`src/rtl/apb_adapter_pkg.sv`:
```
// Shared types and width helpers for the APB slave adapter and its wait timer.
package apb_adapter_pkg;

    typedef enum logic [2:0] {
        IDLE,
        WREQ,
        RREQ,
        RWAIT,
        RESP
    } apb_st_e;

    function automatic int unsigned byte_off_w(input int unsigned d_width);
        return $clog2(d_width / 8);
    endfunction

    // A disabled timer (timeout 0) still needs a legal 1-bit counter.
    function automatic int unsigned timer_w(input int unsigned timeout);
        return (timeout == 0) ? 1 : $clog2(timeout + 1);
    endfunction

endpackage

```
`src/rtl/apb_wait_timer.sv`:
```
// Wait-state counter: counts enabled cycles, expires on the TIMEOUT-th one.
module apb_wait_timer
    import apb_adapter_pkg::*;
#(
    parameter int unsigned TIMEOUT = 255
) (
    input  logic clk,
    input  logic rst_n,
    input  logic en,
    input  logic clr,
    output logic expire_c
);

    localparam int unsigned CNT_W = timer_w(TIMEOUT);
    localparam logic [CNT_W-1:0] LAST = CNT_W'((TIMEOUT == 0) ? 0 : TIMEOUT - 1);

    logic [CNT_W-1:0] cnt;

    always_ff @(posedge clk or negedge rst_n) begin
        if (!rst_n) begin
            cnt <= '0;
        end else if (clr) begin
            cnt <= '0;
        end else if (en) begin
            cnt <= cnt + CNT_W'(1);
        end
    end

    assign expire_c = (TIMEOUT != 0) && en && (cnt == LAST);

endmodule

```
`src/rtl/apb_slave_adapter.sv`:
```
// APB4 slave front-end translating transfers into the back-end req/ack protocol,
// with range/alignment checks and a wait-state timeout.
module apb_slave_adapter
    import apb_adapter_pkg::*;
#(
    parameter int unsigned          D_WIDTH  = 32,
    parameter int unsigned          A_WIDTH  = 12,
    parameter bit                   STRB_EN  = 1'b1,
    parameter logic [A_WIDTH-1:0]   ADDR_MAX = A_WIDTH'(12'hFFF),
    parameter int unsigned          TIMEOUT  = 255
) (
    input  logic                   pclk,
    input  logic                   presetn,
    input  logic [A_WIDTH-1:0]     paddr,
    input  logic                   psel,
    input  logic                   penable,
    input  logic                   pwrite,
    input  logic [D_WIDTH-1:0]     pwdata,
    input  logic [D_WIDTH/8-1:0]   pstrb,
    output logic                   pready,
    output logic [D_WIDTH-1:0]     prdata,
    output logic                   pslverr,
    output logic                   wr_o,
    input  logic                   wr_ack_i,
    output logic [A_WIDTH-1:0]     waddr_o,
    output logic [D_WIDTH-1:0]     wdata_o,
    output logic [D_WIDTH/8-1:0]   wbyte_enable_o,
    output logic                   rd_o,
    output logic [A_WIDTH-1:0]     raddr_o,
    output logic [D_WIDTH/8-1:0]   rbyte_enable_o,
    input  logic [D_WIDTH-1:0]     rdata_i,
    input  logic                   read_valid_i,
    output logic                   read_ready_o,
    output logic                   wstuck_o,
    output logic                   rstuck_o
);

    localparam int unsigned STRB_W = D_WIDTH / 8;
    localparam int unsigned BOFF_W = byte_off_w(D_WIDTH);

    apb_st_e              state_q, state_d;
    logic                 err_q, err_d;
    logic [A_WIDTH-1:0]   addr_q, addr_d;
    logic [D_WIDTH-1:0]   wdata_q, wdata_d;
    logic [STRB_W-1:0]    strb_q, strb_d;
    logic [D_WIDTH-1:0]   prdata_d;
    logic                 wstuck_d, rstuck_d;
    logic [STRB_W-1:0]    strb_sel;
    logic                 addr_err;
    logic                 timer_en, timer_clr, expire_c;

    assign strb_sel  = STRB_EN ? pstrb : '1;
    assign addr_err  = (paddr > ADDR_MAX) || (paddr[BOFF_W-1:0] != '0);
    assign timer_en  = (state_q == WREQ) || (state_q == RWAIT);
    assign timer_clr = (state_d != WREQ) && (state_d != RWAIT);

    apb_wait_timer #(
        .TIMEOUT (TIMEOUT)
    ) u_timer (
        .clk      (pclk),
        .rst_n    (presetn),
        .en       (timer_en),
        .clr      (timer_clr),
        .expire_c (expire_c)
    );

    // Next-state and next-output decode; a dropped psel always wins and aborts.
    always_comb begin
        state_d  = state_q;
        err_d    = err_q;
        addr_d   = addr_q;
        wdata_d  = wdata_q;
        strb_d   = strb_q;
        prdata_d = '0;
        wstuck_d = 1'b0;
        rstuck_d = 1'b0;
        unique case (state_q)
            IDLE: begin
                if (psel && !penable) begin
                    addr_d  = paddr;
                    wdata_d = pwdata;
                    strb_d  = strb_sel;
                    err_d   = addr_err;
                    if (addr_err || (pwrite && (strb_sel == '0))) begin
                        state_d = RESP;
                    end else begin
                        state_d = pwrite ? WREQ : RREQ;
                    end
                end
            end
            WREQ: begin
                if (!psel) begin
                    state_d = IDLE;
                    err_d   = 1'b0;
                end else if (wr_ack_i) begin
                    state_d = RESP;
                end else if (expire_c) begin
                    state_d  = RESP;
                    err_d    = 1'b1;
                    wstuck_d = 1'b1;
                end
            end
            RREQ: begin
                if (!psel) begin
                    state_d = IDLE;
                    err_d   = 1'b0;
                end else begin
                    state_d = RWAIT;
                end
            end
            RWAIT: begin
                if (!psel) begin
                    state_d = IDLE;
                    err_d   = 1'b0;
                end else if (read_valid_i) begin
                    state_d  = RESP;
                    prdata_d = rdata_i;
                end else if (expire_c) begin
                    state_d  = RESP;
                    err_d    = 1'b1;
                    rstuck_d = 1'b1;
                end
            end
            RESP: begin
                state_d = IDLE;
                err_d   = 1'b0;
            end
            default: begin
                state_d = IDLE;
                err_d   = 1'b0;
            end
        endcase
    end

    // State, request payload and registered APB/back-end outputs.
    always_ff @(posedge pclk or negedge presetn) begin
        if (!presetn) begin
            state_q      <= IDLE;
            err_q        <= 1'b0;
            addr_q       <= '0;
            wdata_q      <= '0;
            strb_q       <= '0;
            pready       <= 1'b0;
            pslverr      <= 1'b0;
            prdata       <= '0;
            wr_o         <= 1'b0;
            rd_o         <= 1'b0;
            read_ready_o <= 1'b0;
            wstuck_o     <= 1'b0;
            rstuck_o     <= 1'b0;
        end else begin
            state_q      <= state_d;
            err_q        <= err_d;
            addr_q       <= addr_d;
            wdata_q      <= wdata_d;
            strb_q       <= strb_d;
            pready       <= (state_d == RESP);
            pslverr      <= (state_d == RESP) && err_d;
            prdata       <= prdata_d;
            wr_o         <= (state_d == WREQ);
            rd_o         <= (state_d == RREQ);
            read_ready_o <= (state_d == RWAIT);
            wstuck_o     <= wstuck_d;
            rstuck_o     <= rstuck_d;
        end
    end

    assign waddr_o        = addr_q;
    assign raddr_o        = addr_q;
    assign wdata_o        = wdata_q;
    assign wbyte_enable_o = strb_q;
    assign rbyte_enable_o = '1;

endmodule
```
`config.mk`:
```
export PLATFORM = ihp-sg13g2
export DESIGN_NAME = apb_slave_adapter
export DESIGN_NICKNAME = d
export VERILOG_FILES = /design/src/rtl/apb_adapter_pkg.sv /design/src/rtl/apb_wait_timer.sv /design/src/rtl/apb_slave_adapter.sv
export SDC_FILE = /design/constraint.sdc
export NUM_CORES = 1
export LEC_CHECK = 0
export BUFFER_PORTS_ARGS = -buffer_cell sg13g2_buf_2
export CELL_PAD_IN_SITES_DETAIL_PLACEMENT = 1
export CELL_PAD_IN_SITES_GLOBAL_PLACEMENT = 1
export CORE_ASPECT_RATIO = 1.25
export CORE_MARGIN = 20
export CORE_UTILIZATION = 38
export DETAILED_ROUTE_END_ITERATION = 7
export PLACE_DENSITY_LB_ADDON = 0.1
export SLEW_MARGIN = 20
export SYNTH_ARGS = -nofsm -noshare
export SYNTH_HDL_FRONTEND = slang
export SYNTH_HIERARCHICAL = 1
export SYNTH_SLANG_ARGS = --single-unit
export TNS_END_PERCENT = 100
```
`constraint.sdc`:
```
create_clock -name pclk -period 1.74 [get_ports pclk]
set_input_delay 0.087 -clock pclk [delete_from_list [all_inputs] [get_ports pclk]]
set_output_delay 0.087 -clock pclk [all_outputs]
set_load 0.02 [all_outputs]
```
; After elaboration in Yosys (flattened, before gate mapping)
; Index checks and enable logic that the tools add are counted.
[totals]
ff_bits = 99
input_bits = 87
output_inout_bits = 103
word_cells = 68
[op_classes]
addsub = 1
n_eq_ne = 10
muxes = 30
reduce_logical = 13
[op_table]
columns = cell, n
row1 = two-way mux 32 bit, 3
row2 = two-way mux 3 bit, 7
row3 = two-way mux 8 bit, 2
row4 = two-way mux 1 bit, 14
row5 = "equality test 3 x 2 -> 1 bit, second input constant", 4
row6 = one-hot mux 3 bit (4 select lines), 1
row7 = "adder 8 x 1 -> 8 bit, second input constant", 1
row8 = "equality test 8 bit, second input constant", 1
row9 = "equality test 3 x 1 -> 1 bit, second input constant", 2
row10 = logical AND 1 bit, 5
row11 = zero test 4 bit, 1
row12 = two-way mux 2 bit, 2
row13 = one-hot mux 1 bit (4 select lines), 1
row14 = nonzero test 2 bit, 2
row15 = "equality test 3 bit, second input constant", 1
row16 = zero test 3 bit, 1
row17 = "inequality test 3 x 1 -> 1 bit, second input constant", 1
row18 = "inequality test 3 x 2 -> 1 bit, second input constant", 1
row19 = logical OR 1 bit, 2
row20 = AND reduction 2 bit, 1
row21 = zero test 1 bit, 1

; Depth between registers and ports, before layout
[logic_depth]
word_depth = 10
depth_mapped = 7
depth_no_buf = 7

; Hierarchy
; Netlist, hierarchy kept.
[by_module_without_submodules]
columns = mod, n_inst, cells_each, area_each_um2, seq_area_each_um2
row1 = apb_slave_adapter, 1, 239, 6334.0, 4409.0
row2 = apb_wait_timer, 1, 38, 694.9, 391.9

; Least setup slack after synthesis
; OpenSTA, ideal clock, no wires.
[synth_path]
kind = register to register
from = reg pready (netlist name)
to = reg u_timer.cnt[0]
setup_ns = 0.123
t_arrival_ns = 1.245
t_required_ns = 1.617
slack_ns = 0.372
stages_incl_launch_ff = 8
n_path_buf = 0
synth_period_minus_slack_ns = 1.368
path_cell_list = dfrbpq_1 > nor2b_1 > nand4_1 > nor3_1 > o21ai_1 > nand3_1 > and3_1 > nor2_1
[synth_lines]
columns = item, line_no
row1 = "end signal, assigned", apb_wait_timer.sv:25  ; cnt <= cnt + CNT_W'(1);
row2 = "end, declared", apb_wait_timer.sv:17  ; logic [CNT_W-1:0] cnt;

; Final worst setup path
[layout_path]
from = reg state_q[0]
to = reg u_timer.cnt[3]
[layout_via]
elab_chain_cells = 10
word_cells_on_any_way = 18
classes_between = eq/ne: 5 / mux: 8 / reduce/logical: 5
[layout_rtl]
columns = item, line_no
row1 = "start, declared", apb_slave_adapter.sv:41  ; apb_st_e state_q, state_d;
row2 = "start signal, assigned", apb_slave_adapter.sv:152  ; state_q <= state_d;
row3 = equality test 3 x 1 -> 1 bit or equality test 3 x 2 -> 1 bit (tied branches), apb_slave_adapter.sv:54  ; assign timer_en = (state_q == WREQ) || (state_q == RWAIT);
row4 = logical OR 1 bit (*), apb_slave_adapter.sv:54
row5 = via timer_en, apb_slave_adapter.sv:50  ; logic timer_en, timer_clr, expire_c;
row6 = logical AND 1 bit (*), apb_wait_timer.sv:29  ; assign expire_c = (TIMEOUT != 0) && en && (cnt == LAST);
row7 = via expire_c, apb_slave_adapter.sv:50
row8 = two-way mux 3 bit (*), "apb_slave_adapter.sv:97, apb_slave_adapter.sv:118"
row9 = two-way mux 3 bit (on tied branches), "apb_slave_adapter.sv:115, apb_slave_adapter.sv:95"
row10 = two-way mux 3 bit (on tied branches), "apb_slave_adapter.sv:112, apb_slave_adapter.sv:92"
row11 = one-hot mux 3 bit (4 select lines) (*), apb_slave_adapter.sv:77  ; unique case (state_q)
row12 = inequality test 3 x 1 -> 1 bit or inequality test 3 x 2 -> 1 bit (tied branches), apb_slave_adapter.sv:55  ; assign timer_clr = (state_d != WREQ) && (state_d != RWAIT);
row13 = logical AND 1 bit (*), apb_slave_adapter.sv:55
row14 = via timer_clr, apb_slave_adapter.sv:50
row15 = two-way mux 8 bit or nonzero test 2 bit (tied branches), n/a
; Mark *: on every way through the listed nets, which the timed path passes. The rest lies on a longest branch.
; A chain may end at the register's enable or synchronous reset.

==> impl_metrics.json <==
{
  "drv_fanout": 1,
  "path_class": "flip-flop to flip-flop",
  "fmax_ghz": 0.696,
  "antenna_found_initial": 0,
  "clkTransAtPathRegs_ps": 30,
  "synthSimpleGateAreaFrac_pct": 10.9,
  "synth.avg_cell_area_sq_um": 25.4,
  "power_uw": 6410,
  "slew_violations": 0,
  "wirelength_mm": 19.0,
  "fillers": 1052,
  "violations": "max-fanout violations",
  "synth_compound_area_share_pct": 2.01,
  "synth_xor_area_share_pct": 0.826,
  "syn_inst": 277,
  "hold_violations": 0,
  "drv_cap": 0,
  "netlist_area_sq_um": 7030,
  "row_count": 39,
  "rsz0062_at_grt": "no",
  "rr_worst_depth": 7,
  "grt_max_degree": 17,
  "yosys-top-cells-area": "dfrbpq_1 68%, mux2_1 11%, and2_1 4.6%",
  "gr-total-overflow": 0,
  "final_area_sq_um": 10800,
  "antenna_left": 0,
  "core_area_sq_um": 17900,
  "dp_slack_ps": 294,
  "route.detailed.drc": 0,
  "critPathMaxFanout": 8,
  "powerDensity_nw_per_um2": 594,
  "cts_root_buffer": "buf_8",
  "synth_comb_area_leader": "multiplexers",
  "yosys_warnings": 4,
  "grtUsagemetal4_pct": 0,
  "power.leakage_uw": 0.492,
  "drt-wirelength-per-cell_microns": 32.5,
  "drt_iter0_markers": 93,
  "period_minus_slack_ps": 1440,
  "holdCritPathClass": "primary input to asynchronous set/reset pin",
  "yosysTopAreaCell": "dfrbpq_1",
  "cp.required_ps": 1910,
  "cts_hold_buf": 82,
  "cts_tree": "built",
  "ys_seq_elements": 98,
  "place_hpwl_mm": 13.3,
  "status": "finished, violations left",
  "netlist.area_leader.share_pct": 68.3,
  "synth-seq-area-share_pct": 68.3,
  "maxSlewHeadroom_pct": 87.5,
  "clock_latency_ps": 300,
  "tightestPinTransition_ps": 313,
  "grt_pass1_vias": 3339,
  "skew_ps": 5.95,
  "clk_path_buf_depth": 2,
  "tns_ps": 0,
  "htreeDepth": 4,
  "num_tap_cells": 0,
  "vias": 3051,
  "synthMuxAreaShare_pct": 12.8,
  "grt.total_usage_pct": 8.27,
  "nNetsFinal": 660,
  "fin_cells": 585,
  "setup_viol": 0,
  "dpl-instance-area_sq_um": 8640,
  "post-route-period-util_pct": 82.5,
  "grtUsagemetal3_pct": 11.6,
  "crit_path_start_kind": "flip-flop",
  "first_pass_iters": 4,
  "metal2_usage_pct": 23.0,
  "dp_cells": 472,
  "synthToLayoutAreaGrowth_pct": 53.7,
  "end_kind": "flip-flop",
  "postCtsSetupBuffers": 0,
  "die_h_microns": 192,
  "ctsResizeCount": 0,
  "arrival_ps": 1610,
  "busiest_layer": "Metal2",
  "viasPerCell": 5.22,
  "place.gp.congestion": 0.578,
  "fin_ws_ps": 304,
  "die_width_microns": 162,
  "numCtsBuffers": 17,
  "die_area_sq_um": 31000,
  "numPortBuffers": 185,
  "cts_sinks": 98,
  "synthDistinctLibCells": 30,
  "pin_count": 190,
  "grt_pass1_wl_mm": 27.3,
  "antenna_cells": 0,
  "synth-main-ff-cell": "dfrbpq_1",
  "layout-drive-gt1-share_pct": 36.6,
  "start_util_pct": 39.3,
  "ir_drop_mv": 8.87
}
==> state kept, by name, summed over array words and instances, names as in the netlist <==
| register | flops |
|---|---|
| prdata | 32 |
| wdata_o | 32 |
| raddr_o | 12 |
| u_timer/cnt | 8 |
| wbyte_enable_o | 4 |
| state_q | 2 |
| err_q | 1 |
| pready | 1 |
| pslverr | 1 |
| rd_o | 1 |
| read_ready_o | 1 |
| rstuck_o | 1 |
| wr_o | 1 |
| wstuck_o | 1 |
==> metrics by stage <==
stage	utilization, %	hold WS (ps)
6_report	60.3	45.3
5_1_grt	60.3	30.8
4_1_cts	60.3	37.6
3_5_place_dp	48.3	240
3_3_place_gp	48.3	237
2_1_floorplan	-	152
==> power by group <==
group	internal, uW	switching, uW	total [uW]
Sequential	3350	94.6	3450
Combinational	459	426	886
Clock	1400	678	2080
==> layout by cell type (no fill, tap or decap), types with 5 or more instances in the layout <==
cell type and count:
inv_1 18, nor2_1 6, a21oi_1 5, mux2_2 6, buf_2 188, dlygate4sd3_1 82, mux2_1 43, buf_16 16
dfrbpq_1 98, o21ai_1 8, nand2_1 6, and2_1 36, buf_1 30
==> metal layers <==
metal   wire length [microns]  share of wire [%]
Metal3                   7570                 40
Metal4                    180               0.95
Metal5                      0                  0
Metal2                  11200                 59
==> worst max-delay path, cell delays in order, from the launching register on <==
cell,delay [ps]
dfrbpq_1,230
nor2b_1,150
nand4_1,130
nor3_1,280
o21ai_1,100
nand3_1,100
and3_1,240
nor2_1,80
==> cells in the mapped netlist (5+ instances only) <==
cell type	count
o21ai_1	8
nand2_1	6
a21oi_1	5
nor2_1	6
buf_8	9
mux2_1	43
dfrbpq_1	98
and2_1	36
buf_1	17
mux2_2	6
==> worst paths after layout <==
| kind | startpoint | endpoint | slack (ps) |
|---|---|---|---|
| setup / recovery | state_q[0]$_DFF_PN0_ | u_timer/cnt[3]$_DFFE_PN0P_ | 300 |
| hold / removal | presetn | wdata_o[13]$_DFFE_PN0P_ | 50 |
| setup reg to reg | state_q[0]$_DFF_PN0_ | u_timer/cnt[3]$_DFFE_PN0P_ | 300 |
| hold reg to reg | wdata_o[30]$_DFFE_PN0P_ | wdata_o[30]$_DFFE_PN0P_ | 320 |
| max in group asynchronous | presetn | u_timer/cnt[0]$_DFFE_PN0P_ | 1140 |
| min in group pclk | penable | rd_o$_DFF_PN0_ | 100 |
==> kinds of logic (layout without fill, tap and decap cells) <==
group	count (synthesis)	in the layout
DFF	98	98
and+or+nand+nor	80	80
muxes	49	49
buffers and inverters	30	335
AOI/OAI and AO/OA	15	15
xor gates and xnor gates	4	4
other	1	4
==> area by class of cell <==
type / count / area [sq um] / share of cell area, %
Clock buffer: 17 / 749 / 6.94
Clock inverter: 14 / 76.2 / 0.705
Inverter: 4 / 21.8 / 0.202
Multi-Input combinational cell: 148 / 1860 / 17.2
Sequential cell: 98 / 4800 / 44.4
Tie cell: 4 / 29.0 / 0.269
Timing Repair Buffer: 300 / 3260 / 30.2
Power figures use the tool's default switching activity.
